==> src/rtl/pattern_player.sv <==
// Replays a stored pattern set into a DUT, checks each masked response against
// its expected value and compacts all masked responses into a 16-bit MISR.
module pattern_player #(
    parameter int PAT_W  = 2,
    parameter int RSP_W  = 1,
    parameter int DEPTH  = 16,
    parameter int ADDR_W = 4,
    parameter int SETTLE = 1
) (
    input  logic              clk,
    input  logic              rst_n,
    input  logic              ld_en,
    input  logic [ADDR_W-1:0] ld_addr,
    input  logic [PAT_W-1:0]  ld_pat,
    input  logic [RSP_W-1:0]  ld_exp,
    input  logic [RSP_W-1:0]  ld_mask,
    input  logic [ADDR_W:0]   num_pats,
    input  logic              start,
    output logic [PAT_W-1:0]  pat_out,
    input  logic [RSP_W-1:0]  rsp_in,
    output logic              busy,
    output logic              done,
    output logic [ADDR_W:0]   fail_cnt,
    output logic [ADDR_W-1:0] first_fail,
    output logic              ff_valid,
    output logic [15:0]       signature
);
    localparam int          CNT_W    = (SETTLE > 1) ? $clog2(SETTLE) : 1;
    localparam logic [15:0] SIG_SEED = 16'hFFFF;
    localparam logic [15:0] SIG_POLY = 16'h1021;
    localparam logic [ADDR_W:0] DEPTH_V = (ADDR_W + 1)'(DEPTH);

    typedef enum logic [2:0] {S_IDLE, S_APPLY, S_SETTLE, S_CAPTURE, S_DONE} state_e;

    typedef struct packed {
        logic [PAT_W-1:0] pat;
        logic [RSP_W-1:0] rsp_exp;
        logic [RSP_W-1:0] rsp_mask;
    } entry_t;

    entry_t mem [DEPTH];

    state_e            state_q, state_d;
    logic [ADDR_W-1:0] idx_q, idx_d;
    logic [ADDR_W-1:0] last_q, last_d;
    logic [CNT_W-1:0]  cnt_q, cnt_d;
    logic [PAT_W-1:0]  pat_q, pat_d;
    logic [ADDR_W:0]   fail_q, fail_d;
    logic [ADDR_W-1:0] first_q, first_d;
    logic              ffv_q, ffv_d;
    logic [15:0]       sig_q, sig_d;

    logic              wr_en;
    logic [ADDR_W-1:0] idx_inc;
    logic [PAT_W-1:0]  head_pat;
    logic              miscmp;
    entry_t            cur;

    assign busy    = (state_q == S_APPLY) || (state_q == S_SETTLE) || (state_q == S_CAPTURE);
    assign done    = (state_q == S_DONE);
    assign wr_en   = ld_en && !busy;
    assign idx_inc = idx_q + ADDR_W'(1);
    assign cur     = mem[idx_q];
    assign miscmp  = |((rsp_in ^ cur.rsp_exp) & cur.rsp_mask);
    // A load landing on the start edge must be seen by the first APPLY.
    assign head_pat = (wr_en && (ld_addr == '0)) ? ld_pat : mem[0].pat;

    // NOTE: pattern storage has no reset; contents must survive rst_n.
    always_ff @(posedge clk) begin
        if (wr_en) begin
            mem[ld_addr] <= '{pat: ld_pat, rsp_exp: ld_exp, rsp_mask: ld_mask};
        end
    end

    // NOTE: every variable gets its default first so no latch is inferred.
    always_comb begin
        state_d = state_q;
        idx_d   = idx_q;
        last_d  = last_q;
        cnt_d   = cnt_q;
        pat_d   = pat_q;
        fail_d  = fail_q;
        first_d = first_q;
        ffv_d   = ffv_q;
        sig_d   = sig_q;
        case (state_q)
            S_IDLE, S_DONE: begin
                if (start) begin
                    idx_d   = '0;
                    fail_d  = '0;
                    ffv_d   = 1'b0;
                    first_d = '0;
                    sig_d   = SIG_SEED;
                    if (num_pats == '0) begin
                        state_d = S_DONE;
                    end else begin
                        last_d  = (num_pats > DEPTH_V) ? ADDR_W'(DEPTH - 1)
                                                       : ADDR_W'(num_pats - 1'b1);
                        pat_d   = head_pat;
                        state_d = S_APPLY;
                    end
                end
            end
            S_APPLY: begin
                cnt_d   = '0;
                state_d = (SETTLE == 0) ? S_CAPTURE : S_SETTLE;
            end
            S_SETTLE: begin
                if (cnt_q == CNT_W'(SETTLE - 1)) state_d = S_CAPTURE;
                else                             cnt_d   = cnt_q + CNT_W'(1);
            end
            S_CAPTURE: begin
                if (miscmp) begin
                    fail_d = (&fail_q) ? fail_q : fail_q + (ADDR_W + 1)'(1);
                    if (!ffv_q) begin
                        first_d = idx_q;
                        ffv_d   = 1'b1;
                    end
                end
                sig_d = {sig_q[14:0], 1'b0} ^ (sig_q[15] ? SIG_POLY : 16'h0000)
                        ^ 16'(rsp_in & cur.rsp_mask);
                if (idx_q == last_q) begin
                    state_d = S_DONE;
                end else begin
                    idx_d   = idx_inc;
                    pat_d   = mem[idx_inc].pat;
                    state_d = S_APPLY;
                end
            end
            default: state_d = S_IDLE;
        endcase
    end

    // NOTE: state registers use non-blocking assignments so all update together.
    always_ff @(posedge clk or negedge rst_n) begin
        if (!rst_n) begin
            state_q <= S_IDLE;
            idx_q   <= '0;
            last_q  <= '0;
            cnt_q   <= '0;
            pat_q   <= '0;
            fail_q  <= '0;
            first_q <= '0;
            ffv_q   <= 1'b0;
            sig_q   <= SIG_SEED;
        end else begin
            state_q <= state_d;
            idx_q   <= idx_d;
            last_q  <= last_d;
            cnt_q   <= cnt_d;
            pat_q   <= pat_d;
            fail_q  <= fail_d;
            first_q <= first_d;
            ffv_q   <= ffv_d;
            sig_q   <= sig_d;
        end
    end

    assign pat_out    = pat_q;
    assign fail_cnt   = fail_q;
    assign first_fail = first_q;
    assign ff_valid   = ffv_q;
    assign signature  = sig_q;
endmodule
==> config.mk <==
export PLATFORM = asap7
export DESIGN_NAME = pattern_player
export DESIGN_NICKNAME = d
export VERILOG_FILES = /design/src/rtl/pattern_player.sv
export SDC_FILE = /design/constraint.sdc
export NUM_CORES = 1
export LEC_CHECK = 0
export ABC_CLOCK_PERIOD_IN_PS = 260
export BUFFER_PORTS_ARGS = -buffer_cell BUFx2_ASAP7_75t_R
export CORE_MARGIN = 1
export CORE_UTILIZATION = 60
export CORNER = BC
export CTS_CLUSTER_DIAMETER = 50
export CTS_CLUSTER_SIZE = 10
export DETAILED_ROUTE_END_ITERATION = 12
export GPL_TIMING_DRIVEN = 0
export PLACE_DENSITY = 0.82
export REMOVE_ABC_BUFFERS = 1
export SETUP_SLACK_MARGIN = 40.0
export SYNTH_ARGS = -nofsm -noshare
export SYNTH_HDL_FRONTEND = slang
export SYNTH_SLANG_ARGS = --single-unit
==> constraint.sdc <==
# times in ps, capacitances in fF
create_clock -name clk -period 260 [get_ports clk]
set_input_delay 52 -clock clk [delete_from_list [all_inputs] [get_ports clk]]
set_output_delay 52 -clock clk [all_outputs]
set_load 10 [all_outputs]
==> impl_results.md, run 1 <==
* Synth warnings at 1
* Root Driver: BUFx4
* Die Ht at 13.18 um
* CTS Buf Count at 9
* Compound-Gate Fraction of Synth Area at 0.2319
* Ports at 48
* TritonCTS clock tree: built
* Design area at 85.73 um^2
* Setup ws final at -4.371 ps
* Die width at 13.18 um
* Clk pin slew, worst setup/hold paths at 22 ps
* Final #Nets at 654
* Endpoints failing hold at 0
* Die Footprint at 173.8 um^2
* Number of global-route vias before repair at 4727
* Tmin final at 264.4 ps
* Hold Worst Slack at 24.53 ps
* Crit path kind: reg2reg
* FF-to-FF setup slack at -4 ps
* Primary FF master, synth: DFFHQNx1
* Static Leak at 51.28 nW
* Clk buf depth at 2
* Port Buf Inserts at 47
* Hold Buf Count CTS at 0
* Post-layout power at 3.440 mW
* Final setup vio count at 7
* Overflow after GRT at 0
* XOR/XNOR share of the synthesized area at 0.02370
* Dpl hpwl at 937.2 um
* Ys async rst share at 0.3786
* Worst path max stage delay at 45 ps
* Slowest CP cell: DFFASRHQNx1
* M2 WL at 521 um
* Post-synthesis cell count at 540
* Routed via count at 5194
* Clock sinks at 103
* Core area at 123.1 um^2
* Slew Viols, Final at 0
* Startpoint types: flip-flop
* Fraction of layout cells with a size suffix above 1 at 0.3027
* First-pass GRT wire length at 2326 um
* Htree depth at 3
* Max rail drop VDD at 18540 uV
* Sequential area share after synthesis at 0.4456
* DR WL/cell at 2.014 um
* Final ANT Viol Nets at 0
* Largest family of logic cells by synthesized area: simple AND/OR/NAND/NOR gates
* WP data arrival at 301 ps
* Area after DPL at 79.72 um^2
* CP endpoint kind: flip-flop
* CP max FO at 6
* Slew HR at 0.5474
* Simple-gate share of the synthesized area at 0.2329
* RSZ-0062 raised after global routing: yes
* Fillers at 581
* ANT cells at 0
* Final wirelength at 1456 um
* Number of synthesized register bits at 103
* Via-per-instance ratio at 7.184
* Synthesized area at 75.06 um^2
* Setup_tns at -22.01 ps
* Failing checks: setup timing
* Worst skew pair latency at 50 ps
* CP cell instances: BUFx6f > BUFx6f > OR2x2 > OA211x2 > OR4x1 > AO32x1 > XNOR2x2 > AO32x1 > AO31x2
* DR iter-0 viols at 119
* DR WL M3 at 754 um
* Cells after DPL at 675
* Clock skew at 3.385 ps
* Maximum clock frequency at 3.783 GHz
* DR pass1 iterations at 4
* Required time of the critical path at 297 ps
* Effective utilization at floorplan at 0.6095
* Routability cong. at 0.5669
* Hold WC Path Type: in2reg
* Row cnt at 41
* Total GRT Usage at 0.1036
* Area delta synth->final at 14.22%
* Worst Path Buf+Inv at 2
* Largest net degree at the start of global routing at 40
* Worst path top cell family by delay: compound AO/OA/AOI/OAI gates
* Adder-Cell Fraction of Synth Area at 0
* Status: finished with violations
* DR WL M4 at 151 um
* Avg Inst Size Synth at 0.1390 um^2
* # DRC at 0
* Max_cap viols at 0
* Yosys cell types at 38
* Pwr per Cell Area at 40130 nW/um^2
* Non-Filler Instances at 723
* Worst-margin pin slew at 144.8 ps
* Fraction of the cycle the final worst path needs at 1.017
==> Yosys cell counts, types with 6 or more instances <==
cell	number	area share
AND2x2	29	0.034
AND3x1	28	0.033
AO21x1	73	0.085
AO31x2	6	0.019
AO32x1	12	0.019
AOI22x1	16	0.031
BUFx2	23	0.022
BUFx6f	6	0.012
DFFASRHQNx1	39	0.20
DFFHQNx1	64	0.25
INVx1	46	0.027
NAND2x1	19	0.022
NOR2x1	72	0.084
OA211x2	7	0.011
OA21x2	18	0.024
OR2x2	8	0.0093
OR3x1	15	0.017
OR4x1	8	0.011
==> routing by layer <==
layer,up-vias,global-route usage,share of wire
M3,353,0.2164,0.52
M4,27,0.02667,0.10
M2,2824,0.2346,0.36
M7,-,0,0
M6,0,0,0
M1,1990,-,-
M5,0,0.02905,0.019
==> stage by stage <==
| stage | setup WS [ps] | util |
|---|---|---|
| 4_1_cts | -1.802 | 0.6912 |
| 6_report | -4.371 | 0.6962 |
| 2_1_floorplan | -63.58 | - |
| 5_1_grt | -6.714 | 0.6962 |
| 3_5_place_dp | -111.2 | 0.6474 |
| 3_3_place_gp | -107.7 | 0.6474 |
==> worst paths after layout <==
path	start	endpoint	depth (start not counted)
setup / recovery	idx_q[1]$_DFFE_PN0P_	fail_cnt[2]$_DFFE_PN0P_	9
hold / removal	num_pats[0]	last_q[0]$_DFFE_PN0P_	3
setup reg to reg	idx_q[1]$_DFFE_PN0P_	fail_cnt[2]$_DFFE_PN0P_	9
hold reg to reg	pat_out[0]$_DFFE_PN0P_	pat_out[0]$_DFFE_PN0P_	1
max in group asynchronous	rst_n	signature[0]$_DFFE_PN1P_	1
min in group asynchronous	rst_n	fail_cnt[4]$_DFFE_PN0P_	1
==> flip-flops by register name, summed over array words and instances, names as in the netlist <==
signal and flops:
first_fail 4, state_q 3, mem 64, signature 16, fail_cnt 5, ff_valid 1
idx_q 4, last_q 4, pat_out 2
==> power by group <==
group          internal [mW]  total (mW)  switching [mW]
combinational          0.859        1.81           0.950
clock                  0.130       0.330           0.199
sequential              1.07        1.30           0.234
total                   2.06        3.44            1.38
==> cell families (layout without fill, tap and decap cells) <==
kind of cell,count (synthesis),count (layout)
flops,103,103
simple gates,190,190
compound gates,156,156
buf+inv,79,141
xor+xnor,11,12
other cells,1,39
==> tightest hold or removal path: stages <==
cell    delay (ps)
BUFx2           14
AO32x1          17
INVx1            5
==> repair_timing <==
action,in CTS,in global routing
gates cloned,1,0
pin swaps,16,7
setup buffers,28,3
setup endpoints to repair,21,20
resized for setup,24,3
==> cell usage in the layout (no fill, tap or decap), types with 11 or more instances in the layout <==
cell type and count:
INVx1 44, DFFHQNx1 64, NOR2x1 72, BUFx2 45
AND2x2 25, BUFx3 20, TIEHIx1 39, AOI22x1 16
AND3x1 27, NAND2x1 18, OR3x1 14, AO32x1 11
DFFASRHQNx1 39, AO21x1 73, OA21x2 18
==> area by class of cell <==
class | instances | area (um^2) | share of cell area
Clock inverter | 5 | 0.3645 | 0.004252
Tie cell | 39 | 1.706 | 0.01990
Tap cell | 82 | 2.391 | 0.02789
Timing Repair Buffer | 78 | 7.275 | 0.08486
Sequential cell | 103 | 33.45 | 0.3901
Clock buffer | 11 | 1.268 | 0.01480
Multi-Input combinational cell | 358 | 37.16 | 0.4335
Inverter | 47 | 2.114 | 0.02466
Note: power is estimated with default switching activity, not from simulation.
==> run 2, diff against run 1 <==
--- a/config.mk
+++ b/config.mk
@@ -15,7 +15,6 @@
 export DETAILED_ROUTE_END_ITERATION = 12
 export GPL_TIMING_DRIVEN = 0
 export PLACE_DENSITY = 0.82
-export REMOVE_ABC_BUFFERS = 1
 export SETUP_SLACK_MARGIN = 40.0
 export SYNTH_ARGS = -nofsm -noshare
 export SYNTH_HDL_FRONTEND = slang
==> impl_results.md, run 2 (synthesized netlist as in run 1, its figures left out) <==
* Status: finished, final reports clean
* Cells after DPL at 706 (+4.6%)
* Tmin final at 251.5 ps (-12.90 ps)
* CP max FO at 8 (+2)
* DR iter-0 viols at 104 (-13%)
* Final wirelength at 1506 um (+3.4%)
* CTS Buf Count at 9 (unchanged)
* Effective utilization at floorplan at 0.6095 (unchanged)
* Dpl hpwl at 1087 um (+16%)
* Non-Filler Instances at 743 (+2.8%)
* Worst path max stage delay at 46 ps (about the same)
* Setup_tns at 0 ps (+22.01 ps)
* TritonCTS clock tree: built
* Ports at 48 (unchanged)
* Hold WC Path Type: in2reg
* CP cell instances: BUFx6f > BUFx6f > AND3x1 > AO31x2 > OR4x1 > AO32x1 > XNOR2x1 > BUFx3 > AO32x1 > AO31x2
* DR WL/cell at 2.027 um (+0.65%)
* Die Ht at 13.18 um (unchanged)
* Routed via count at 5287 (+1.8%)
* Row cnt at 41 (unchanged)
* Htree depth at 3 (unchanged)
* Die Footprint at 173.8 um^2 (unchanged)
* Most common cell after layout, fill and taps aside: AO21x1
* Top reg by flops: mem
* Startpoint types: flip-flop
* RSZ-0062 raised after global routing: yes
* Static Leak at 52.11 nW (+1.6%)
* Largest net degree at the start of global routing at 40 (unchanged)
* Final ANT Viol Nets at 0 (unchanged)
* Worst skew pair latency at 50 ps (about the same)
* Number of global-route vias before repair at 4913 (+3.9%)
* Port Buf Inserts at 46 (-2.1%)
* Final #Nets at 674 (+3.1%)
* Slew HR at 0.5521 (+0.004700)
* Endpoints failing hold at 0 (unchanged)
* Design area at 87.31 um^2 (+1.8%)
* Worst-margin pin slew at 143.3 ps (-1.504 ps)
* Required time of the critical path at 296 ps (about the same)
* Area after DPL at 82.71 um^2 (+3.7%)
* Fraction of layout cells with a size suffix above 1 at 0.3207 (+0.01807)
* Total GRT Usage at 0.1066 (+0.003015)
* DR pass1 iterations at 4 (unchanged)
* Maximum clock frequency at 3.977 GHz (+5.1%)
* Crit path kind: reg2reg
* Area delta synth->final at 16.32%
* CP endpoint kind: flip-flop
* Final setup vio count at 0 (-7)
* Slew Viols, Final at 0 (unchanged)
* Post-layout power at 3.518 mW (+2.3%)
* # DRC at 0 (unchanged)
* Fraction of the cycle the final worst path needs at 0.9672 (-0.04962)
* Clock sinks at 103 (unchanged)
* Pwr per Cell Area at 40300 nW/um^2 (+0.42%)
* Die width at 13.18 um (unchanged)
* Max_cap viols at 0 (unchanged)
* Clock skew at 3.914 ps (+0.5294 ps)
* Slowest CP cell: DFFASRHQNx1
* ANT cells at 0 (unchanged)
* Routability cong. at 0.5583 (-1.5%)
* Clk buf depth at 2 (unchanged)
* Max rail drop VDD at 20250 uV (+9.2%)
* Via-per-instance ratio at 7.116 (-0.95%)
* Root Driver: BUFx4
* Clk pin slew, worst setup/hold paths at 23 ps (about the same)
* Fillers at 608 (+4.6%)
* Core area at 123.1 um^2 (unchanged)
* Max reg flops at 64 (unchanged)
* First-pass GRT wire length at 2415 um (+3.8%)
* WP data arrival at 288 ps (-13 ps)
* Overflow after GRT at 0 (unchanged)
* Commonest non-fill, non-tap cells in the layout: AO21x1 (73), NOR2x1 (72), BUFx2 (64), DFFHQNx1 (64), INVx1 (46)
-- run 2: worst max-delay path, delay by kind of cell (launching register included) --
kind	cells	cell delay (ps)
xor+xnor	1	18
simple gates	2	38
compound gates	4	80
buf+inv	3	52
flops	1	46
-- run 2: timing repair --
item	4_1_cts	5_1_grt
pin swaps	11	5
resized for setup	16	7
setup buffers	16	4
gates cloned	1	0
hold buffers	0	0
endpoints found under the setup margin	28	30
endpoints found under the hold margin	0	0
-- run 2: cell type report --
cell class | count | area, um^2 | area share
Buffer | 32 | 3.295 | 0.03774
Clock buffer | 12 | 1.400 | 0.01603
Clock inverter | 4 | 0.3353 | 0.003841
Inverter | 47 | 2.085 | 0.02388
Multi-Input combinational cell | 357 | 37.09 | 0.4248
Sequential cell | 103 | 33.45 | 0.3831
Tap cell | 82 | 2.391 | 0.02739
Tie cell | 39 | 1.706 | 0.01954
Timing Repair Buffer | 67 | 5.555 | 0.06363
-- run 2: layer usage --
layer  routed length (um)  GRT usage  vias to the layer above
M2                    547     0.2371                     2903
M5                     21    0.01898                        0
M3                    789     0.2321                      325
M4                    147    0.03028                       31
M6                      0          0                        0
M7                      0          0                        -
M1                      -          -                     2028
-- run 2: stage by stage --
| stage | utilization | hold WS, ps | setup slack, ps |
|---|---|---|---|
| 4_1_cts | 0.7032 | 20.88 | 12.82 |
| 6_report | 0.7090 | 21.17 | 8.531 |
| 5_1_grt | 0.7090 | 19.76 | 3.218 |
| 2_1_floorplan | - | 26.21 | 30.06 |
| 3_3_place_gp | 0.6717 | 40.25 | 14.21 |
| 3_5_place_dp | 0.6717 | 40.07 | 10.87 |
-- run 2: final timing paths --
check	startpoint	end	slack [ps]	depth (start not counted)
setup / recovery	idx_q[1]$_DFFE_PN0P_	fail_cnt[3]$_DFFE_PN0P_	9	10
hold / removal	ld_exp	mem[7][1]$_DFFE_PP_	21	2
setup reg to reg	idx_q[1]$_DFFE_PN0P_	fail_cnt[3]$_DFFE_PN0P_	9	10
hold reg to reg	pat_out[1]$_DFFE_PN0P_	pat_out[1]$_DFFE_PN0P_	40	1
max in group asynchronous	rst_n	signature[0]$_DFFE_PN1P_	176	1
min in group asynchronous	rst_n	ff_valid$_DFFE_PN0P_	32	1
-- run 2: where the power goes --
group          internal (mW)  switching, mW  total (mW)
combinational          0.898          0.966        1.86
clock                  0.141          0.204       0.345
sequential              1.07          0.241        1.31
==> run 3, diff against run 2 <==
--- a/config.mk
+++ b/config.mk
@@ -5,16 +5,15 @@
 export SDC_FILE = /design/constraint.sdc
 export NUM_CORES = 1
 export LEC_CHECK = 0
-export ABC_CLOCK_PERIOD_IN_PS = 260
 export BUFFER_PORTS_ARGS = -buffer_cell BUFx2_ASAP7_75t_R
 export CORE_MARGIN = 1
-export CORE_UTILIZATION = 60
+export CORE_UTILIZATION = 65
 export CORNER = BC
 export CTS_CLUSTER_DIAMETER = 50
 export CTS_CLUSTER_SIZE = 10
 export DETAILED_ROUTE_END_ITERATION = 12
 export GPL_TIMING_DRIVEN = 0
-export PLACE_DENSITY = 0.82
+export PLACE_DENSITY = 0.87
 export SETUP_SLACK_MARGIN = 40.0
 export SYNTH_ARGS = -nofsm -noshare
 export SYNTH_HDL_FRONTEND = slang
==> constraint.sdc (replaced) <==
# times in ps, capacitances in fF
create_clock -name clk -period 301 [get_ports clk]
set_input_delay 60.2 -clock clk [delete_from_list [all_inputs] [get_ports clk]]
set_output_delay 60.2 -clock clk [all_outputs]
set_load 10 [all_outputs]
==> impl_results.md, run 3 (synthesized netlist as in run 1, its figures left out) <==
* Hold Worst Slack at 29.20 ps (+8.035 ps)
* Tmin final at 252.6 ps (+1.106 ps)
* Clk pwr share at 0.119 (+0.021)
* DR iter-0 viols at 128 (+23%)
* Non-Filler Instances at 718 (-3.4%)
* Clock sinks at 103 (unchanged)
* TritonCTS clock tree: built
* ANT cells at 0 (unchanged)
* Worst skew pair latency at 51 ps (about the same)
* DR pass1 iterations at 4 (unchanged)
* Commonest non-fill, non-tap cells in the layout: AO21x1 (73), NOR2x1 (72), BUFx2 (69)
* # resized after CTS at 0 (-16)
* Routed via count at 5192 (-1.8%)
* Die Footprint at 162.4 um^2 (-6.5%)
* Clock skew at 4.638 ps (+0.7238 ps)
* Sw frac at 0.3995 (-0.001590)
* Final wirelength at 1429 um (-5.1%)
* Crit path kind: reg2reg
* Max reg flops at 64 (unchanged)
* Worst-margin pin slew at 145.2 ps (+1.833 ps)
* Int Pwr at 1.769 mW (-16%)
* Static Leak at 48.70 nW (-6.5%)
* Final ANT Viol Nets at 0 (unchanged)
* Post-layout power at 2.946 mW (-16%)
* Number of global-route vias before repair at 4739 (-3.5%)
* Endpoints failing hold at 0 (unchanged)
* Slew HR at 0.5464 (-0.005729)
* Fraction of layout cells with a size suffix above 1 at 0.2922 (-0.02854)
* Final #Nets at 653 (-3.1%)
* Startpoint types: flip-flop
* Clk pin slew, worst setup/hold paths at 23 ps (about the same)
* Hold Buf Count CTS at 0 (unchanged)
* Ports at 48 (unchanged)
* Total GRT Usage at 0.1082 (+0.001556)
* Row cnt at 39 (-4.9%)
* Hold WC Path Type: in2reg
* Max rail drop VDD at 15790 uV (-22%)
* CP endpoint kind: flip-flop
* CP max FO at 10 (+2)
* Top reg by flops: mem
* Switching Power at 1.177 mW (-17%)
* Die width at 12.75 um (-3.3%)
* Clk buf depth at 2 (unchanged)
* Core area at 112.6 um^2 (-8.6%)
* Area after DPL at 82.35 um^2 (-0.44%)
* RSZ-0062 raised after global routing: no
* M2 WL at 512 um (-6.4%)
* Max_cap viols at 0 (unchanged)
* Required time of the critical path at 336 ps (+40 ps)
* Status: finished, final reports clean
* Maximum clock frequency at 3.959 GHz (-0.44%)
* Overflow after GRT at 0 (unchanged)
* Pwr per Cell Area at 34860 nW/um^2 (-14%)
* Htree depth at 3 (unchanged)
* Post-CTS setup buffers at 0 (-16)
* Sequential power share at 0.385 (+0.013)
* WP data arrival at 288 ps (about the same)
* Design area at 84.52 um^2 (-3.2%)
* Fraction of the cycle the final worst path needs at 0.8391 (-0.1281)
* Area delta synth->final at 12.61%
* CTS Buf Count at 9 (unchanged)
* Via-per-instance ratio at 7.231 (+1.6%)
* Comb pwr share at 0.496 (-0.034)
* Port Buf Inserts at 46 (unchanged)
* # DRC at 0 (unchanged)
* Cells after DPL at 702 (-0.57%)
* Final setup vio count at 0 (unchanged)
* Effective utilization at floorplan at 0.6667 (+0.05715)
* Setup_tns at 0 ps (unchanged)
* Fillers at 564 (-7.2%)
* DR WL/cell at 1.990 um (-1.8%)
* Most common cell after layout, fill and taps aside: AO21x1
* DR WL M3 at 743 um (-5.8%)
* Routability cong. at 0.5477 (-1.9%)
* Largest net degree at the start of global routing at 40 (unchanged)
* First-pass GRT wire length at 2298 um (-4.8%)
* DR WL M4 at 142 um (-3.4%)
* Root Driver: BUFx4
* Dpl hpwl at 1055 um (-2.9%)
* Die Ht at 12.75 um (-3.3%)
* Slew Viols, Final at 0 (unchanged)
## run 3: worst paths after layout
path / startpoint / endpoint / slack (ps) / depth (start not counted)
worst max-delay path: idx_q[1]$_DFFE_PN0P_ / signature[0]$_DFFE_PN1P_ / 48 / 10
worst min-delay path: ld_pat[1] / mem[4][3]$_DFFE_PP_ / 29 / 2
worst max register to register: idx_q[1]$_DFFE_PN0P_ / signature[0]$_DFFE_PN1P_ / 48 / 10
worst min register to register: signature[5]$_DFFE_PN1P_ / signature[6]$_DFFE_PN1P_ / 40 / 1
max in group asynchronous: rst_n / signature[0]$_DFFE_PN1P_ / 209 / 1
min in group asynchronous: rst_n / fail_cnt[1]$_DFFE_PN0P_ / 37 / 1
## run 3: area by class of cell
cell class                 instances  area [um^2]  share of cell area
buffer                            32        2.814             0.03329
multi-input combinational        357        36.67              0.4338
timing repair buffer              46        3.353             0.03968
inverter                          47        2.085             0.02467
clock buffer                      13        1.910             0.02260
sequential                       103        33.45              0.3957
tap                               78        2.274             0.02691
tie                               39        1.706             0.02018
clock inverter                     3       0.2624            0.003105
## run 3: routing by layer
| metal | GRT usage | part of all wire |
|---|---|---|
| M2 | 0.2454 | 0.36 |
| M3 | 0.2319 | 0.52 |
| M4 | 0.02769 | 0.099 |
| M5 | 0.02232 | 0.020 |
| M6 | 0 | 0.0014 |
| M7 | 0 | 0 |
## run 3: power groups by stage
stage / sequential, mW / clock [mW] / combinational, mW
2_1_floorplan: 1.13 / 0 / 1.28
3_5_place_dp: 1.15 / 0 / 1.45
5_1_grt: 1.15 / 0.362 / 1.51
3_3_place_gp: 1.15 / 0 / 1.43
6_report: 1.13 / 0.351 / 1.46
4_1_cts: 1.13 / 0.350 / 1.46
## run 3: metrics by stage
stage,util,setup WS [ps]
2_1_floorplan,-,68.71
3_3_place_gp,0.7314,55.44
3_5_place_dp,0.7314,53.32
4_1_cts,0.7507,50.98
5_1_grt,0.7507,43.09
6_report,0.7507,48.42
## run 3: critical path: stages, from the launching register on
cell and delay (ps):
DFFASRHQNx1 45, BUFx6f 19, INVx3 12, BUFx3 23, AND3x1 17, OR4x1 27
AO32x1 27, BUFx6f 18, NOR2x1 9, XNOR2x2 26, AOI22x1 11
